This run uses the ASAP7 PDK with modified .lib files. The gates' delay, capacitance and power values were changed, so the results differ from those of the original ASAP7. The other PDK files (.lef, .gds, wire RC) are unchanged.

`src/rtl/dmem_arbiter_if.sv`:
```
// dmem_arbiter_if
//   Bundles the three buses around the data-memory arbiter:
//     cpu_*  : MEM-stage access (ops, sign, address, data) plus the read data and stall back to it
//     ext_*  : external word requester (req/we/addr/wdata in; gnt/rdata/rvalid out)
//     mem_*  : data-memory port (ops, sign, address, write data out; combinational read data in)
//   Op encoding on every 2-bit op: 00 word, 01 half, 11 byte, 10 none.
//   slave  : arbiter side.
//   master : environment side (pipeline, requester and memory).
interface dmem_arbiter_if;
  logic [1:0]  cpu_rd_op;
  logic [1:0]  cpu_wr_op;
  logic        cpu_rd_sign;
  logic [31:0] cpu_addr;
  logic [31:0] cpu_wdata;
  logic [31:0] cpu_rdata;
  logic        cpu_stall;
  logic        ext_req;
  logic        ext_we;
  logic [31:0] ext_addr;
  logic [31:0] ext_wdata;
  logic        ext_gnt;
  logic [31:0] ext_rdata;
  logic        ext_rvalid;
  logic [1:0]  mem_rd_op;
  logic [1:0]  mem_wr_op;
  logic        mem_rd_sign;
  logic [31:0] mem_addr;
  logic [31:0] mem_wdata;
  logic [31:0] mem_rdata;

  modport slave (
    input  cpu_rd_op, cpu_wr_op, cpu_rd_sign, cpu_addr, cpu_wdata,
    output cpu_rdata, cpu_stall,
    input  ext_req, ext_we, ext_addr, ext_wdata,
    output ext_gnt, ext_rdata, ext_rvalid,
    output mem_rd_op, mem_wr_op, mem_rd_sign, mem_addr, mem_wdata,
    input  mem_rdata
  );

  modport master (
    output cpu_rd_op, cpu_wr_op, cpu_rd_sign, cpu_addr, cpu_wdata,
    input  cpu_rdata, cpu_stall,
    output ext_req, ext_we, ext_addr, ext_wdata,
    input  ext_gnt, ext_rdata, ext_rvalid,
    input  mem_rd_op, mem_wr_op, mem_rd_sign, mem_addr, mem_wdata,
    output mem_rdata
  );
endinterface

```
`src/rtl/dmem_arbiter.sv`:
```
// dmem_arbiter
//   Shares one data-memory port between the MEM stage (priority) and an
//   external word requester. A contention counter forces an external grant,
//   stalling the pipeline for one cycle, after MAX_WAIT lost cycles.
// Ports:
//   clk   : rising-edge clock
//   reset : synchronous, active-low
//   bus   : dmem_arbiter_if.slave (cpu_*, ext_*, mem_* buses)
// Parameters:
//   MAX_WAIT : contended cycles an external request may lose (1..15)
module dmem_arbiter #(
  parameter int MAX_WAIT = 4
) (
  input  logic           clk,
  input  logic           reset,
  dmem_arbiter_if.slave  bus
);

  localparam logic [1:0] OP_WORD = 2'b00;
  localparam logic [1:0] OP_NONE = 2'b10;
  localparam logic [3:0] WAIT_LAST = 4'(MAX_WAIT - 1);

  typedef enum logic {NORMAL, FORCE} state_e;

  state_e      state_q, state_d;
  logic [3:0]  wait_cnt_q, wait_cnt_d;
  logic [31:0] ext_rdata_q, ext_rdata_d;
  logic        ext_rvalid_q, ext_rvalid_d;

  logic cpu_active, cpu_own, ext_own, stall;

  always_comb begin
    state_d      = state_q;
    wait_cnt_d   = wait_cnt_q;
    cpu_own      = 1'b0;
    ext_own      = 1'b0;
    stall        = 1'b0;
    cpu_active   = (bus.cpu_rd_op != OP_NONE) || (bus.cpu_wr_op != OP_NONE);

    // While in reset nobody owns the port, so no op reaches memory.
    if (reset) begin
      unique case (state_q)
        NORMAL: begin
          if (bus.ext_req && !cpu_active) begin
            ext_own    = 1'b1;
            wait_cnt_d = '0;
          end else if (bus.ext_req) begin
            cpu_own = 1'b1;
            // Last tolerated loss: hold the count and force next cycle.
            if (wait_cnt_q == WAIT_LAST) state_d = FORCE;
            else                         wait_cnt_d = wait_cnt_q + 4'd1;
          end else begin
            cpu_own    = cpu_active;
            wait_cnt_d = '0;
          end
        end
        FORCE: begin
          // A withdrawn request simply gives the slot back to the CPU.
          if (bus.ext_req) begin
            ext_own = 1'b1;
            stall   = cpu_active;
          end else begin
            cpu_own = cpu_active;
          end
          state_d    = NORMAL;
          wait_cnt_d = '0;
        end
        default: state_d = NORMAL;
      endcase
    end

    ext_rdata_d  = ext_rdata_q;
    ext_rvalid_d = ext_own && !bus.ext_we;
    if (ext_own && !bus.ext_we) ext_rdata_d = bus.mem_rdata;
  end

  // Memory port mux.
  always_comb begin
    bus.mem_rd_op   = OP_NONE;
    bus.mem_wr_op   = OP_NONE;
    bus.mem_rd_sign = 1'b0;
    bus.mem_addr    = '0;
    bus.mem_wdata   = '0;
    if (ext_own) begin
      bus.mem_rd_op = bus.ext_we ? OP_NONE : OP_WORD;
      bus.mem_wr_op = bus.ext_we ? OP_WORD : OP_NONE;
      bus.mem_addr  = {bus.ext_addr[31:2], 2'b00};
      bus.mem_wdata = bus.ext_wdata;
    end else if (cpu_own) begin
      bus.mem_rd_op   = bus.cpu_rd_op;
      bus.mem_wr_op   = bus.cpu_wr_op;
      bus.mem_rd_sign = bus.cpu_rd_sign;
      bus.mem_addr    = bus.cpu_addr;
      bus.mem_wdata   = bus.cpu_wdata;
    end
  end

  assign bus.cpu_rdata  = cpu_own ? bus.mem_rdata : '0;
  assign bus.cpu_stall  = stall;
  assign bus.ext_gnt    = ext_own;
  assign bus.ext_rdata  = ext_rdata_q;
  assign bus.ext_rvalid = ext_rvalid_q;

  always_ff @(posedge clk) begin
    if (!reset) begin
      state_q      <= NORMAL;
      wait_cnt_q   <= '0;
      ext_rdata_q  <= '0;
      ext_rvalid_q <= 1'b0;
    end else begin
      state_q      <= state_d;
      wait_cnt_q   <= wait_cnt_d;
      ext_rdata_q  <= ext_rdata_d;
      ext_rvalid_q <= ext_rvalid_d;
    end
  end

endmodule

```
`src/flat_wrapper.sv`:
```
// flat-port wrapper written by rule: the top's interface ports become plain ports
module dmem_arbiter_flat 
#(
  parameter int MAX_WAIT = 4
)
  (clk, reset, bus_cpu_rd_op, bus_cpu_wr_op, bus_cpu_rd_sign, bus_cpu_addr, bus_cpu_wdata, bus_cpu_rdata, bus_cpu_stall, bus_ext_req, bus_ext_we, bus_ext_addr, bus_ext_wdata, bus_ext_gnt, bus_ext_rdata, bus_ext_rvalid, bus_mem_rd_op, bus_mem_wr_op, bus_mem_rd_sign, bus_mem_addr, bus_mem_wdata, bus_mem_rdata);
  dmem_arbiter_if bus_i ();
  input  logic clk;
  input  logic reset;
  input wire logic [$bits(bus_i.cpu_rd_op)-1:0] bus_cpu_rd_op;
  input wire logic [$bits(bus_i.cpu_wr_op)-1:0] bus_cpu_wr_op;
  input wire logic [$bits(bus_i.cpu_rd_sign)-1:0] bus_cpu_rd_sign;
  input wire logic [$bits(bus_i.cpu_addr)-1:0] bus_cpu_addr;
  input wire logic [$bits(bus_i.cpu_wdata)-1:0] bus_cpu_wdata;
  output wire logic [$bits(bus_i.cpu_rdata)-1:0] bus_cpu_rdata;
  output wire logic [$bits(bus_i.cpu_stall)-1:0] bus_cpu_stall;
  input wire logic [$bits(bus_i.ext_req)-1:0] bus_ext_req;
  input wire logic [$bits(bus_i.ext_we)-1:0] bus_ext_we;
  input wire logic [$bits(bus_i.ext_addr)-1:0] bus_ext_addr;
  input wire logic [$bits(bus_i.ext_wdata)-1:0] bus_ext_wdata;
  output wire logic [$bits(bus_i.ext_gnt)-1:0] bus_ext_gnt;
  output wire logic [$bits(bus_i.ext_rdata)-1:0] bus_ext_rdata;
  output wire logic [$bits(bus_i.ext_rvalid)-1:0] bus_ext_rvalid;
  output wire logic [$bits(bus_i.mem_rd_op)-1:0] bus_mem_rd_op;
  output wire logic [$bits(bus_i.mem_wr_op)-1:0] bus_mem_wr_op;
  output wire logic [$bits(bus_i.mem_rd_sign)-1:0] bus_mem_rd_sign;
  output wire logic [$bits(bus_i.mem_addr)-1:0] bus_mem_addr;
  output wire logic [$bits(bus_i.mem_wdata)-1:0] bus_mem_wdata;
  input wire logic [$bits(bus_i.mem_rdata)-1:0] bus_mem_rdata;
  assign bus_i.cpu_rd_op = bus_cpu_rd_op;
  assign bus_i.cpu_wr_op = bus_cpu_wr_op;
  assign bus_i.cpu_rd_sign = bus_cpu_rd_sign;
  assign bus_i.cpu_addr = bus_cpu_addr;
  assign bus_i.cpu_wdata = bus_cpu_wdata;
  assign bus_cpu_rdata = bus_i.cpu_rdata;
  assign bus_cpu_stall = bus_i.cpu_stall;
  assign bus_i.ext_req = bus_ext_req;
  assign bus_i.ext_we = bus_ext_we;
  assign bus_i.ext_addr = bus_ext_addr;
  assign bus_i.ext_wdata = bus_ext_wdata;
  assign bus_ext_gnt = bus_i.ext_gnt;
  assign bus_ext_rdata = bus_i.ext_rdata;
  assign bus_ext_rvalid = bus_i.ext_rvalid;
  assign bus_mem_rd_op = bus_i.mem_rd_op;
  assign bus_mem_wr_op = bus_i.mem_wr_op;
  assign bus_mem_rd_sign = bus_i.mem_rd_sign;
  assign bus_mem_addr = bus_i.mem_addr;
  assign bus_mem_wdata = bus_i.mem_wdata;
  assign bus_i.mem_rdata = bus_mem_rdata;
  dmem_arbiter #(.MAX_WAIT(MAX_WAIT)) u_core (.clk(clk), .reset(reset), .bus(bus_i));
endmodule
```
`config.mk`:
```
export PLATFORM = asap7
export DESIGN_NAME = dmem_arbiter_flat
export DESIGN_NICKNAME = d
export VERILOG_FILES = /design/src/rtl/dmem_arbiter_if.sv /design/src/rtl/dmem_arbiter.sv /design/src/flat_wrapper.sv
export SDC_FILE = /design/constraint.sdc
export NUM_CORES = 1
export LEC_CHECK = 0
export BUFFER_PORTS_ARGS = -buffer_cell BUFx4_ASAP7_75t_R
export CORE_MARGIN = 1
export CORE_UTILIZATION = 34
export CORNER = TC
export DETAILED_ROUTE_END_ITERATION = 8
export PLACE_DENSITY_LB_ADDON = 0.25
export SETUP_SLACK_MARGIN = 2.0
export SYNTH_ARGS = -nofsm -noshare
export SYNTH_HDL_FRONTEND = slang
export SYNTH_SLANG_ARGS = --single-unit
export TC_NLDM_LIB_FILES = /design/modified/asap7sc7p5t_AO_RVT_TT_nldm_211120.lib /design/modified/asap7sc7p5t_INVBUF_RVT_TT_nldm_220122.lib /design/modified/asap7sc7p5t_OA_RVT_TT_nldm_211120.lib /design/modified/asap7sc7p5t_SIMPLE_RVT_TT_nldm_211120.lib /design/modified/asap7sc7p5t_SEQ_RVT_TT_nldm_220123.lib
```
`constraint.sdc`:
```
# times in ps, capacitances in fF
create_clock -name clk -period 310 [get_ports clk]
set_input_delay 77.5 -clock clk [delete_from_list [all_inputs] [get_ports clk]]
set_output_delay 77.5 -clock clk [all_outputs]
set_load 5 [all_outputs]
```
`asap7_excerpts/config.mk`:
```
# From asap7/config.mk (excerpt)
# The design's config.mk overrides what is set with ?=.
export DONT_USE_CELLS          = *x1p*_ASAP7* *xp*_ASAP7*
export DONT_USE_CELLS          += SDF* ICG*
export IO_PLACER_H             ?= M4
export IO_PLACER_V             ?= M5
export MIN_ROUTING_LAYER       ?= M2
export MIN_CLK_ROUTING_LAYER   ?= M4
export MAX_ROUTING_LAYER       ?= M7
```
`asap7_excerpts/tech.lef`:
```
# From asap7/lef/asap7_tech_1x_201209.lef (excerpt)
LAYER M1
  TYPE ROUTING ;
  DIRECTION VERTICAL ;
  PITCH 0.036 ;
  WIDTH 0.018 ;
END M1
LAYER M2
  TYPE ROUTING ;
  DIRECTION HORIZONTAL ;
  WIDTH 0.018 ;
  PITCH 0.045 0.036 ;
END M2
LAYER M3
  TYPE ROUTING ;
  DIRECTION VERTICAL ;
  PITCH 0.036 ;
  WIDTH 0.018 ;
END M3
LAYER M4
  TYPE ROUTING ;
  DIRECTION HORIZONTAL ;
  PITCH 0.048 ;
  WIDTH 0.024 ;
END M4
LAYER M5
  TYPE ROUTING ;
  DIRECTION VERTICAL ;
  PITCH 0.048 ;
  WIDTH 0.024 ;
END M5
LAYER M6
  TYPE ROUTING ;
  DIRECTION HORIZONTAL ;
  PITCH 0.064 ;
  WIDTH 0.032 ;
END M6
LAYER M7
  TYPE ROUTING ;
  DIRECTION VERTICAL ;
  PITCH 0.064 ;
  WIDTH 0.032 ;
  TYPE ROUTING ;
  DIRECTION VERTICAL ;
END M7
# From asap7/lef/asap7sc7p5t_28_R_1x_220121a.lef (excerpt)
SITE asap7sc7p5t
  CLASS CORE ;
  SIZE 0.054 BY 0.270 ;
END asap7sc7p5t
```
`asap7_excerpts/setRC.tcl`:
```
# From asap7/setRC.tcl (excerpt)
# Resistance in kohm and capacitance in fF, per um of wire. Final timing uses extracted values instead.
set_layer_rc -layer M2 -resistance 4.62311E-02 -capacitance 1.84542E-01
set_layer_rc -layer M3 -resistance 3.63251E-02 -capacitance 1.53955E-01
set_layer_rc -layer M4 -resistance 2.03083E-02 -capacitance 1.89434E-01
set_layer_rc -layer M5 -resistance 1.93005E-02 -capacitance 1.71593E-01
set_layer_rc -layer M6 -resistance 1.18619E-02 -capacitance 1.76146E-01
set_layer_rc -layer M7 -resistance 1.25311E-02 -capacitance 1.47030E-01
set_wire_rc -signal -resistance 3.23151E-02 -capacitance 1.73323E-01
set_wire_rc -clock -resistance 5.13971E-02 -capacitance 1.44549E-01
```
`asap7_excerpts/modified/cells.lib`:
```
/* Modified .lib (not the original ASAP7 values) */
/* Excerpt of the modified library that the flow read. Cells: for some kinds of gate, the type with
   the most instances after synthesis. It also covers part of the worst setup path after synthesis.
   Delay tables are given for some arcs of that path, cut to the rows and columns near its slews and
   loads. Where several tables fit an arc's edges, the slowest sets its delay; tables that set no
   delay on this path are left out. The other tables are samples, cut to their first index points.
   Units and nominal conditions, the same in each file, are given once. Everything else is left out.
   */
/* /design/modified/asap7sc7p5t_AO_RVT_TT_nldm_211120.lib (modified) */
library (asap7sc7p5t_AO_RVT_TT_nldm_211120) {
  delay_model : table_lookup;
  capacitive_load_unit (1,ff);
  leakage_power_unit : "1pW";
  time_unit : "1ps";
  voltage_unit : "1V";
  input_threshold_pct_fall : 50;
  input_threshold_pct_rise : 50;
  nom_voltage : 0.7;
  output_threshold_pct_fall : 50;
  output_threshold_pct_rise : 50;
  slew_lower_threshold_pct_fall : 10;
  slew_lower_threshold_pct_rise : 10;
  slew_upper_threshold_pct_fall : 90;
  slew_upper_threshold_pct_rise : 90;
  lu_table_template (delay_template_7x7_x1) {
    variable_1 : input_net_transition;
    variable_2 : total_output_net_capacitance;
  }
  power_lut_template (power_template_7x7_x1) {
    variable_1 : input_transition_time;
    variable_2 : total_output_net_capacitance;
  }
  cell (AO22x2_ASAP7_75t_R) {
    area : 0.1458;
    leakage_power () {
      value : 208.944;
    }
    pin (Y) {
      direction : output;
      function : "(A1 * A2) + (B1 * B2)";
      max_capacitance : 92.16;
      timing () {
        related_pin : "A2";
        timing_sense : positive_unate;
        timing_type : combinational;
        when : "(A1 * !B1 * B2)";
        cell_fall (delay_template_7x7_x1) {
          index_1 ("20, 40");
          index_2 ("2.88, 5.76");
          values ( \
            "32.9804, 38.7076", \
            "37.7575, 43.498" \
          );
        }
      }
      internal_power () {
        related_pin : "B2";
        when : "(!A1 * !A2 * B1)";
        rise_power (power_template_7x7_x1) {
          index_1 ("5, 10, 20");
          index_2 ("1.44, 2.88");
          values ( \
            "0.144944, 0.152027", \
            "0.141564, 0.148167", \
            "0.133736, 0.140189" \
          );
        }
      }
    }
    pin (A1) {
      direction : input;
      capacitance : 0.443869;
      rise_capacitance : 0.443869;
      fall_capacitance : 0.442959;
    }
    pin (A2) {
      direction : input;
      capacitance : 0.48605;
      rise_capacitance : 0.480341;
      fall_capacitance : 0.48605;
    }
    pin (B1) {
      direction : input;
      capacitance : 0.475115;
      rise_capacitance : 0.475115;
      fall_capacitance : 0.467837;
    }
    pin (B2) {
      direction : input;
      capacitance : 0.508855;
      rise_capacitance : 0.508829;
      fall_capacitance : 0.508855;
    }
  }
  cell (AOI221x1_ASAP7_75t_R) {
    area : 0.20412;
    pin (Y) {
      direction : output;
      function : "(!A1 * !B1 * !C) + (!A1 * !B2 * !C) + (!A2 * !B1 * !C) + (!A2 * !B2 * !C)";
      max_capacitance : 46.08;
      timing () {
        related_pin : "C";
        timing_sense : negative_unate;
        timing_type : combinational;
        when : "(A1 * !A2 * B1 * !B2)";
        cell_fall (delay_template_7x7_x1) {
          index_1 ("10, 20, 40");
          index_2 ("0.72, 1.44, 2.88");
          values ( \
            "11.5853, 15.4534, 22.6591", \
            "14.8535, 18.7471, 26.0324", \
            "19.6583, 24.8383, 33.0178" \
          );
        }
      }
    }
    pin (A1) {
      direction : input;
      capacitance : 0.767581;
      rise_capacitance : 0.753046;
      fall_capacitance : 0.767581;
    }
    pin (A2) {
      direction : input;
      capacitance : 0.726852;
      rise_capacitance : 0.719305;
      fall_capacitance : 0.726852;
    }
    pin (B1) {
      direction : input;
      capacitance : 0.767305;
      rise_capacitance : 0.756481;
      fall_capacitance : 0.767305;
    }
    pin (B2) {
      direction : input;
      capacitance : 0.731761;
      rise_capacitance : 0.726363;
      fall_capacitance : 0.731761;
    }
    pin (C) {
      direction : input;
      capacitance : 0.756251;
      rise_capacitance : 0.756251;
      fall_capacitance : 0.755611;
    }
  }
}
/* /design/modified/asap7sc7p5t_INVBUF_RVT_TT_nldm_220122.lib (modified) */
library (asap7sc7p5t_INVBUF_RVT_TT_nldm_211120) {
  lu_table_template (delay_template_7x7_x1) {
    variable_1 : input_net_transition;
    variable_2 : total_output_net_capacitance;
  }
  cell (BUFx2_ASAP7_75t_R) {
    area : 0.0729;
    leakage_power () {
      value : 143.247;
    }
    pin (Y) {
      direction : output;
      function : "A";
      max_capacitance : 92.16;
      timing () {
        related_pin : "A";
        timing_sense : positive_unate;
        timing_type : combinational;
        cell_fall (delay_template_7x7_x1) {
          index_1 ("20, 40");
          index_2 ("2.88, 5.76, 11.52");
          values ( \
            "35.6694, 42.5806, 55.5889", \
            "44.4507, 51.4786, 64.4031" \
          );
        }
      }
    }
    pin (A) {
      direction : input;
      capacitance : 0.55565;
      rise_capacitance : 0.55565;
      fall_capacitance : 0.555599;
    }
  }
  cell (BUFx3_ASAP7_75t_R) {
    area : 0.08748;
    pin (Y) {
      direction : output;
      function : "A";
      max_capacitance : 92.16;
      timing () {
        related_pin : "A";
        timing_sense : positive_unate;
        timing_type : combinational;
        cell_fall (delay_template_7x7_x1) {
          index_1 ("5, 10, 20, 40, 80");
          index_2 ("2.88, 5.76");
          values ( \
            "25.0927, 30.0918", \
            "27.3533, 32.3504", \
            "32.2344, 37.2038", \
            "40.6416, 45.7758", \
            "52.2791, 57.7128" \
          );
        }
      }
    }
    pin (A) {
      direction : input;
      capacitance : 0.654774;
      rise_capacitance : 0.654774;
      fall_capacitance : 0.654749;
    }
  }
  cell (INVx1_ASAP7_75t_R) {
    area : 0.04374;
    leakage_power () {
      value : 36.3227;
    }
    pin (Y) {
      direction : output;
      function : "!A";
      max_capacitance : 46.08;
      timing () {
        related_pin : "A";
        timing_sense : negative_unate;
        timing_type : combinational;
        cell_rise (delay_template_7x7_x1) {
          index_1 ("20, 40");
          index_2 ("0.72, 1.44");
          values ( \
            "16.1145, 21.2234", \
            "21.809, 28.7711" \
          );
        }
      }
    }
    pin (A) {
      direction : input;
      capacitance : 0.582732;
      rise_capacitance : 0.582732;
      fall_capacitance : 0.582468;
    }
  }
}
/* /design/modified/asap7sc7p5t_OA_RVT_TT_nldm_211120.lib (modified) */
library (asap7sc7p5t_OA_RVT_TT_nldm_211120) {
  lu_table_template (delay_template_7x7_x1) {
    variable_1 : input_net_transition;
    variable_2 : total_output_net_capacitance;
  }
  power_lut_template (power_template_7x7_x1) {
    variable_1 : input_transition_time;
    variable_2 : total_output_net_capacitance;
  }
  cell (OA211x2_ASAP7_75t_R) {
    area : 0.11664;
    leakage_power () {
      value : 93.4831;
    }
    pin (Y) {
      direction : output;
      function : "(A1 * B * C) + (A2 * B * C)";
      max_capacitance : 92.16;
      timing () {
        related_pin : "A1";
        timing_sense : positive_unate;
        timing_type : combinational;
        cell_rise (delay_template_7x7_x1) {
          index_1 ("5, 10");
          index_2 ("1.44, 2.88, 5.76");
          values ( \
            "23.1838, 26.8734, 33.0335", \
            "24.4255, 28.1197, 34.2726" \
          );
        }
      }
      internal_power () {
        related_pin : "C";
        when : "(!A1 * A2 * B)";
        rise_power (power_template_7x7_x1) {
          index_1 ("5, 10, 20");
          index_2 ("1.44, 2.88");
          values ( \
            "0.182451, 0.188444", \
            "0.18054, 0.186668", \
            "0.179179, 0.184837" \
          );
        }
      }
    }
    pin (A1) {
      direction : input;
      capacitance : 0.522258;
      rise_capacitance : 0.516942;
      fall_capacitance : 0.522258;
    }
    pin (A2) {
      direction : input;
      capacitance : 0.553092;
      rise_capacitance : 0.552817;
      fall_capacitance : 0.553092;
    }
    pin (B) {
      direction : input;
      capacitance : 0.421379;
      rise_capacitance : 0.421379;
      fall_capacitance : 0.414677;
    }
    pin (C) {
      direction : input;
      capacitance : 0.432766;
      rise_capacitance : 0.432766;
      fall_capacitance : 0.423566;
    }
  }
}
/* /design/modified/asap7sc7p5t_SIMPLE_RVT_TT_nldm_211120.lib (modified) */
library (asap7sc7p5t_SIMPLE_RVT_TT_nldm_211120) {
  lu_table_template (delay_template_7x7_x1) {
    variable_1 : input_net_transition;
    variable_2 : total_output_net_capacitance;
  }
  cell (AND2x2_ASAP7_75t_R) {
    area : 0.08748;
    leakage_power () {
      value : 115.335;
    }
    pin (Y) {
      direction : output;
      function : "(A * B)";
      max_capacitance : 92.16;
      timing () {
        related_pin : "A";
        timing_sense : positive_unate;
        timing_type : combinational;
        cell_rise (delay_template_7x7_x1) {
          index_1 ("5, 10, 20");
          index_2 ("1.44, 2.88, 5.76");
          values ( \
            "18.6405, 22.0778, 28.0498", \
            "19.8025, 23.2294, 29.2244", \
            "22.017, 25.4381, 31.4177" \
          );
        }
      }
    }
    pin (A) {
      direction : input;
      capacitance : 0.512326;
      rise_capacitance : 0.512326;
      fall_capacitance : 0.498309;
    }
    pin (B) {
      direction : input;
      capacitance : 0.557901;
      rise_capacitance : 0.557586;
      fall_capacitance : 0.557901;
    }
  }
  cell (NAND2x1_ASAP7_75t_R) {
    area : 0.08748;
    leakage_power () {
      value : 61.1278;
    }
    pin (Y) {
      direction : output;
      function : "(!A) + (!B)";
      max_capacitance : 46.08;
      timing () {
        related_pin : "A";
        timing_sense : negative_unate;
        timing_type : combinational;
        cell_rise (delay_template_7x7_x1) {
          index_1 ("5, 10, 20");
          index_2 ("0.72, 1.44, 2.88");
          values ( \
            "13.6978, 17.6105, 25.2421", \
            "15.9621, 20.0033, 27.6094", \
            "20.7909, 24.7559, 32.4563" \
          );
        }
      }
    }
    pin (A) {
      direction : input;
      capacitance : 0.980281;
      rise_capacitance : 0.980281;
      fall_capacitance : 0.944431;
    }
    pin (B) {
      direction : input;
      capacitance : 0.980428;
      rise_capacitance : 0.978955;
      fall_capacitance : 0.980428;
    }
  }
  cell (NOR2x1_ASAP7_75t_R) {
    area : 0.08748;
    leakage_power () {
      value : 73.8565;
    }
    pin (Y) {
      direction : output;
      function : "(!A * !B)";
      max_capacitance : 46.08;
      timing () {
        related_pin : "A";
        timing_sense : negative_unate;
        timing_type : combinational;
        cell_rise (delay_template_7x7_x1) {
          index_1 ("5, 10");
          index_2 ("0.72, 1.44, 2.88");
          values ( \
            "10.6356, 13.8507, 20.1845", \
            "12.3586, 15.5991, 21.9659" \
          );
        }
      }
    }
    pin (A) {
      direction : input;
      capacitance : 0.791074;
      rise_capacitance : 0.761357;
      fall_capacitance : 0.791074;
    }
    pin (B) {
      direction : input;
      capacitance : 0.803572;
      rise_capacitance : 0.803572;
      fall_capacitance : 0.801621;
    }
  }
  cell (OR3x1_ASAP7_75t_R) {
    area : 0.08748;
    leakage_power () {
      value : 55.3204;
    }
    pin (Y) {
      direction : output;
      function : "(A) + (B) + (C)";
      max_capacitance : 46.08;
      timing () {
        related_pin : "A";
        timing_sense : positive_unate;
        timing_type : combinational;
        cell_rise (delay_template_7x7_x1) {
          index_1 ("5, 10");
          index_2 ("0.72, 1.44");
          values ( \
            "12.1073, 14.8921", \
            "13.6322, 16.4118" \
          );
        }
      }
    }
    pin (A) {
      direction : input;
      capacitance : 0.496868;
      rise_capacitance : 0.496868;
      fall_capacitance : 0.495106;
    }
    pin (B) {
      direction : input;
      capacitance : 0.464572;
      rise_capacitance : 0.455064;
      fall_capacitance : 0.464572;
    }
    pin (C) {
      direction : input;
      capacitance : 0.464812;
      rise_capacitance : 0.454417;
      fall_capacitance : 0.464812;
    }
  }
  cell (XNOR2x2_ASAP7_75t_R) {
    area : 0.16038;
    leakage_power () {
      value : 205.787;
    }
    pin (Y) {
      direction : output;
      function : "(A * B) + (!A * !B)";
      max_capacitance : 92.16;
      timing () {
        related_pin : "A";
        timing_sense : positive_unate;
        timing_type : combinational;
        when : "B";
        cell_rise (delay_template_7x7_x1) {
          index_1 ("5, 10, 20");
          index_2 ("1.44, 2.88, 5.76");
          values ( \
            "23.6847, 27.6819, 34.5462", \
            "24.9335, 28.9302, 35.7959", \
            "27.3651, 31.3484, 38.1886" \
          );
        }
      }
    }
    pin (A) {
      direction : input;
      capacitance : 0.81703;
      rise_capacitance : 0.81345;
      fall_capacitance : 0.81703;
    }
    pin (B) {
      direction : input;
      capacitance : 0.789892;
      rise_capacitance : 0.789892;
      fall_capacitance : 0.702047;
    }
  }
}
/* /design/modified/asap7sc7p5t_SEQ_RVT_TT_nldm_220123.lib (modified) */
library (asap7sc7p5t_SEQ_RVT_TT_nldm_220123) {
  lu_table_template (delay_template_7x7) {
    variable_1 : input_net_transition;
    variable_2 : total_output_net_capacitance;
  }
  power_lut_template (passive_power_template_7x1) {
    variable_1 : input_transition_time;
  }
  cell (DFFHQNx1_ASAP7_75t_R) {
    area : 0.2916;
    leakage_power () {
      value : 137.842;
    }
    pin (QN) {
      direction : output;
      function : "IQN";
      max_capacitance : 46.08;
      timing () {
        related_pin : "CLK";
        timing_sense : non_unate;
        timing_type : rising_edge;
        cell_rise (delay_template_7x7) {
          index_1 ("5, 10, 20");
          index_2 ("0.72, 1.44");
          values ( \
            "61.889, 68.3212", \
            "64.1669, 70.6064", \
            "68.4679, 74.9092" \
          );
        }
      }
    }
    pin (CLK) {
      direction : input;
      capacitance : 0.398778;
      rise_capacitance : 0.398552;
      fall_capacitance : 0.398778;
      internal_power () {
        when : "(!D * !QN)";
        fall_power (passive_power_template_7x1) {
          index_1 ("5, 10, 20");
          values ( \
            "0.476285, 0.473436, 0.46854" \
          );
        }
      }
    }
    pin (D) {
      direction : input;
      capacitance : 0.46941;
      rise_capacitance : 0.46941;
      fall_capacitance : 0.466793;
    }
    ff (IQN,IQNN) {
      clocked_on : "CLK";
      next_state : "!D";
    }
  }
}
```
Results with the modified .lib:
* Cells and area after synthesis, for the excerpt's cell types *
instances and area
  library cell      count  area of all instances (sq um)
  AO22x2            58     8.456
  AND2x2            41     3.587
  INVx1             41     1.793
  DFFHQNx1          38     11.081
  OA211x2           31     3.616
  BUFx2             18     1.312
  BUFx3             6      0.525
  NAND2x1           2      0.175
  NOR2x1            2      0.175
  AOI221x1          1      0.204
  XNOR2x2           1      0.160
  OR3x1             1      0.087
  other types (12)  61     6.415
  all cells         301    37.587

* Slew, load and delay along the worst setup path after synthesis *
No wires, ideal clock.

launch
  path kind = in2out
  input arrival = 77.5 ps

arcs
  library cell  pins     edge in and out  input transition (ps)  fanout  output load (fF)  cell delay (ps)  output arrival (ps)
  BUFx3         A -> Y   fall -> fall     0.0                    10      5.48              27.3             104.8
  INVx1         A -> Y   fall -> rise     22.5                   1       0.76              17.1             121.9
  AOI221x1      C -> Y   rise -> fall     18.7                   2       1.21              17.1             139.0
  BUFx3         A -> Y   fall -> fall     32.5                   10      5.66              42.4             181.4
  BUFx2         A -> Y   fall -> fall     23.6                   10      5.44              43.4             224.8
  AO22x2        A2 -> Y  fall -> fall     30.3                   1       5.00              39.7             264.5

end of the path
  data arrival time = 264.5 ps
  required time = 232.5 ps
  slack = -32.0 ps

Results with the modified .lib:
==> impl_metrics.ini <==
[routing]
route.m3.wl_um = 771
routed_via_density = 6.56
drcViolationCount = 0
wl_m2_um = 506
vias = 4481
wl_m4_um = 280
ant_nets = 0
avgRoutedWirePerCell_um = 2.51
drt_wl_total_mm = 1.72
routed.top_layer = M5
initialDrtViolationCount = 108
firstDrtPassIters = 3

[run_status]
outcome = finished, violations left
violations = negative setup slack

[grt]
grt-ovfl-total = 0
grt_pass1_wl_mm = 2.35
grt_usage_pct = 12.1
grt_pass1_vias = 4221
grt_max_degree = 35

[place]
gp_congestion = 0.568
post_dp_cell_area_um2 = 69.8
dpl.cell_count = 663
dp_hpwl_mm = 1.32
dp_slack_ps = -85.7
port_buffers = 302

[sta]
clock_skew_ps = 5.66
tightest_slew_ps = 79.6
max_slew_margin_pct = 75.1
finalHoldViolCount = 0
rsz0062_at_grt = true
slew_viol_final = 0
max_freq_ghz = 2.28
holdWs_ps = 35.6
setup_viol = 112
fin_ws_ps = -129
fin_crit_ps = 439
period_share_pct = 142

[floorplan]
core_area_um2 = 107
initial_core_util_pct = 35.0
ios = 305
rows = 38
die_h_um = 12.5
die_w_um = 12.5
die_area_um2 = 157

[yosys]
seq_area_frac_synth_pct = 29.5
yosys-top-cells-area = DFFHQNx1, AO22x2, OA211x2, AND2x2, AO21x1
synth_nets = 470
syn_area_um2 = 37.6
yosys.area.top_type_share_pct = 29.5
synth_flop_cell = DFFHQNx1
synth_warnings = 1
ys_async_sr_fraction_pct = 0
avgSynthCellArea_um2 = 0.125
yosys.area.top_type = DFFHQNx1
synth-seq-cells = 38
synth.distinct_cells = 24
syn_inst = 301

[clock_tree]
root_buffer = BUFx2
cts_tree = built
cts_buffers = 5
clk_path_buf_depth = 2
clk_pin_slew_ps = 44
cts_sinks = 38
cts_hold_buffers = 0
clock_latency_ps = 72
h-tree-depth = 2

[worst_hold_path]
hold_path.class = input port to flop
hold_path_end = u_core.bus.ext_rdata[24]
hp-start = bus_mem_rdata[24]
hold_path_depth = 2

[worst_setup_path]
r2r-end = u_core.bus.ext_rdata[26]
worstPathArrival_ps = 361
end_kind = output port
critPathRequiredTime_ps = 233
start_kind = flop
crit-reg2reg-launch = u_core.state_q
worstSetupPathType = flop to output port
rrSetupSlack_ps = -2
worst_r2r_path_depth = 6
cp_max_fo = 16

[finish]
fill_cells = 503
fin_cells = 683
layout.nets = 775
layout_commonest_cell = BUFx4
utilization_pct = 73.2
final_cell_mix = BUFx4, BUFx6f, AO22x2
fin_area_um2 = 78.6
drive_gt1_share_pct = 79.4
antenna_cells = 0
area_growth_pct = 109

[power]
p_per_area_nw_per_um2 = 5830
p_leak_uw = 0.0949
ir_worst_vdd_mv = 2.52

[flow_run]
maxCapViolCount = 0
routing by layer:
metal  vias to the layer above  global-route usage (%)
M1                        1678                       -
M2                        2214                    23.6
M3                         417                    23.8
M4                         172                    6.33
M5                           0                    5.71
M6                           0                       0
M7                           -                       0
critical path, cell delays in order, from the launching register on:
cell	delay, ps
DFFHQNx1	86
INVx2	20
AO21x2	32
AND3x4	29
BUFx3	42
AO22x2	34
BUFx4	40
cell families after synthesis:
family / after synthesis / share of synthesized area, %
AOI/OAI and AO/OA: 132 / 43.2
xor gates and xnor gates: 1 / 0.427
buffers and inverters: 73 / 13.1
DFF: 38 / 29.5
and+or+nand+nor: 57 / 13.8
synth_stat cells, types with 4 or more instances:
master     n
OA211x2   31
INVx1     41
BUFx6f     7
BUFx3      6
AO21x1    34
AND2x2    41
AO22x1     4
AND3x1     6
BUFx2     18
AO22x2    58
DFFHQNx1  38
repair_timing:
action / CTS / global route
pin swaps: 4 / 3
setup buffers: 3 / 2
resized for setup: 169 / 91
gates cloned: 5 / 2
endpoints found under the setup margin: 136 / 134
per-stage QoR:
step	total power, µW	setup TNS, ps
after global routing	469	-13479
after CTS	446	-12125
after floorplan	220	-1781
after detailed placement	335	-9496
after global placement	334	-8952
final	458	-11940
how the worst max path moves through the flow:
| stage | startpoint | slack (ps) | depth (start not counted) | to |
|---|---|---|---|---|
| after global routing | u_core.state_q | -144 | 7 | bus_mem_wr_op[1] |
| final | u_core.state_q | -129 | 6 | bus_mem_addr[26] |
| after floorplan | bus_cpu_rd_op[1] | -31 | 7 | bus_mem_wdata[23] |
| after detailed placement | bus_cpu_rd_op[1] | -86 | 7 | bus_mem_wr_op[1] |
| after CTS | u_core.state_q | -133 | 6 | bus_cpu_rdata[29] |
| after global placement | bus_cpu_rd_op[1] | -83 | 7 | bus_mem_wr_op[1] |
registers in the layout, summed over array words and instances, names as in the netlist:
register / flops
u_core.state_q: 1
u_core.bus.ext_rdata: 32
u_core.bus.ext_rvalid: 1
u_core.wait_cnt_q: 4
report_power, final:
part           switching [µW]  internal (µW)
combinational            92.6            156
clock                    45.1           43.0
sequential              0.679            121
total                     138            320
area by class of cell:
class / instances / area [µm²] / share of cell area (%)
tap: 76 / 2.22 / 2.82
inverter: 41 / 1.84 / 2.34
clock buffer: 7 / 0.685 / 0.872
sequential: 38 / 11.1 / 14.1
multi-input combinational: 190 / 22.8 / 29.0
clock inverter: 1 / 0.0875 / 0.111
timing repair buffer: 330 / 39.9 / 50.8
No activity file was read; power rests on OpenSTA's default activity.
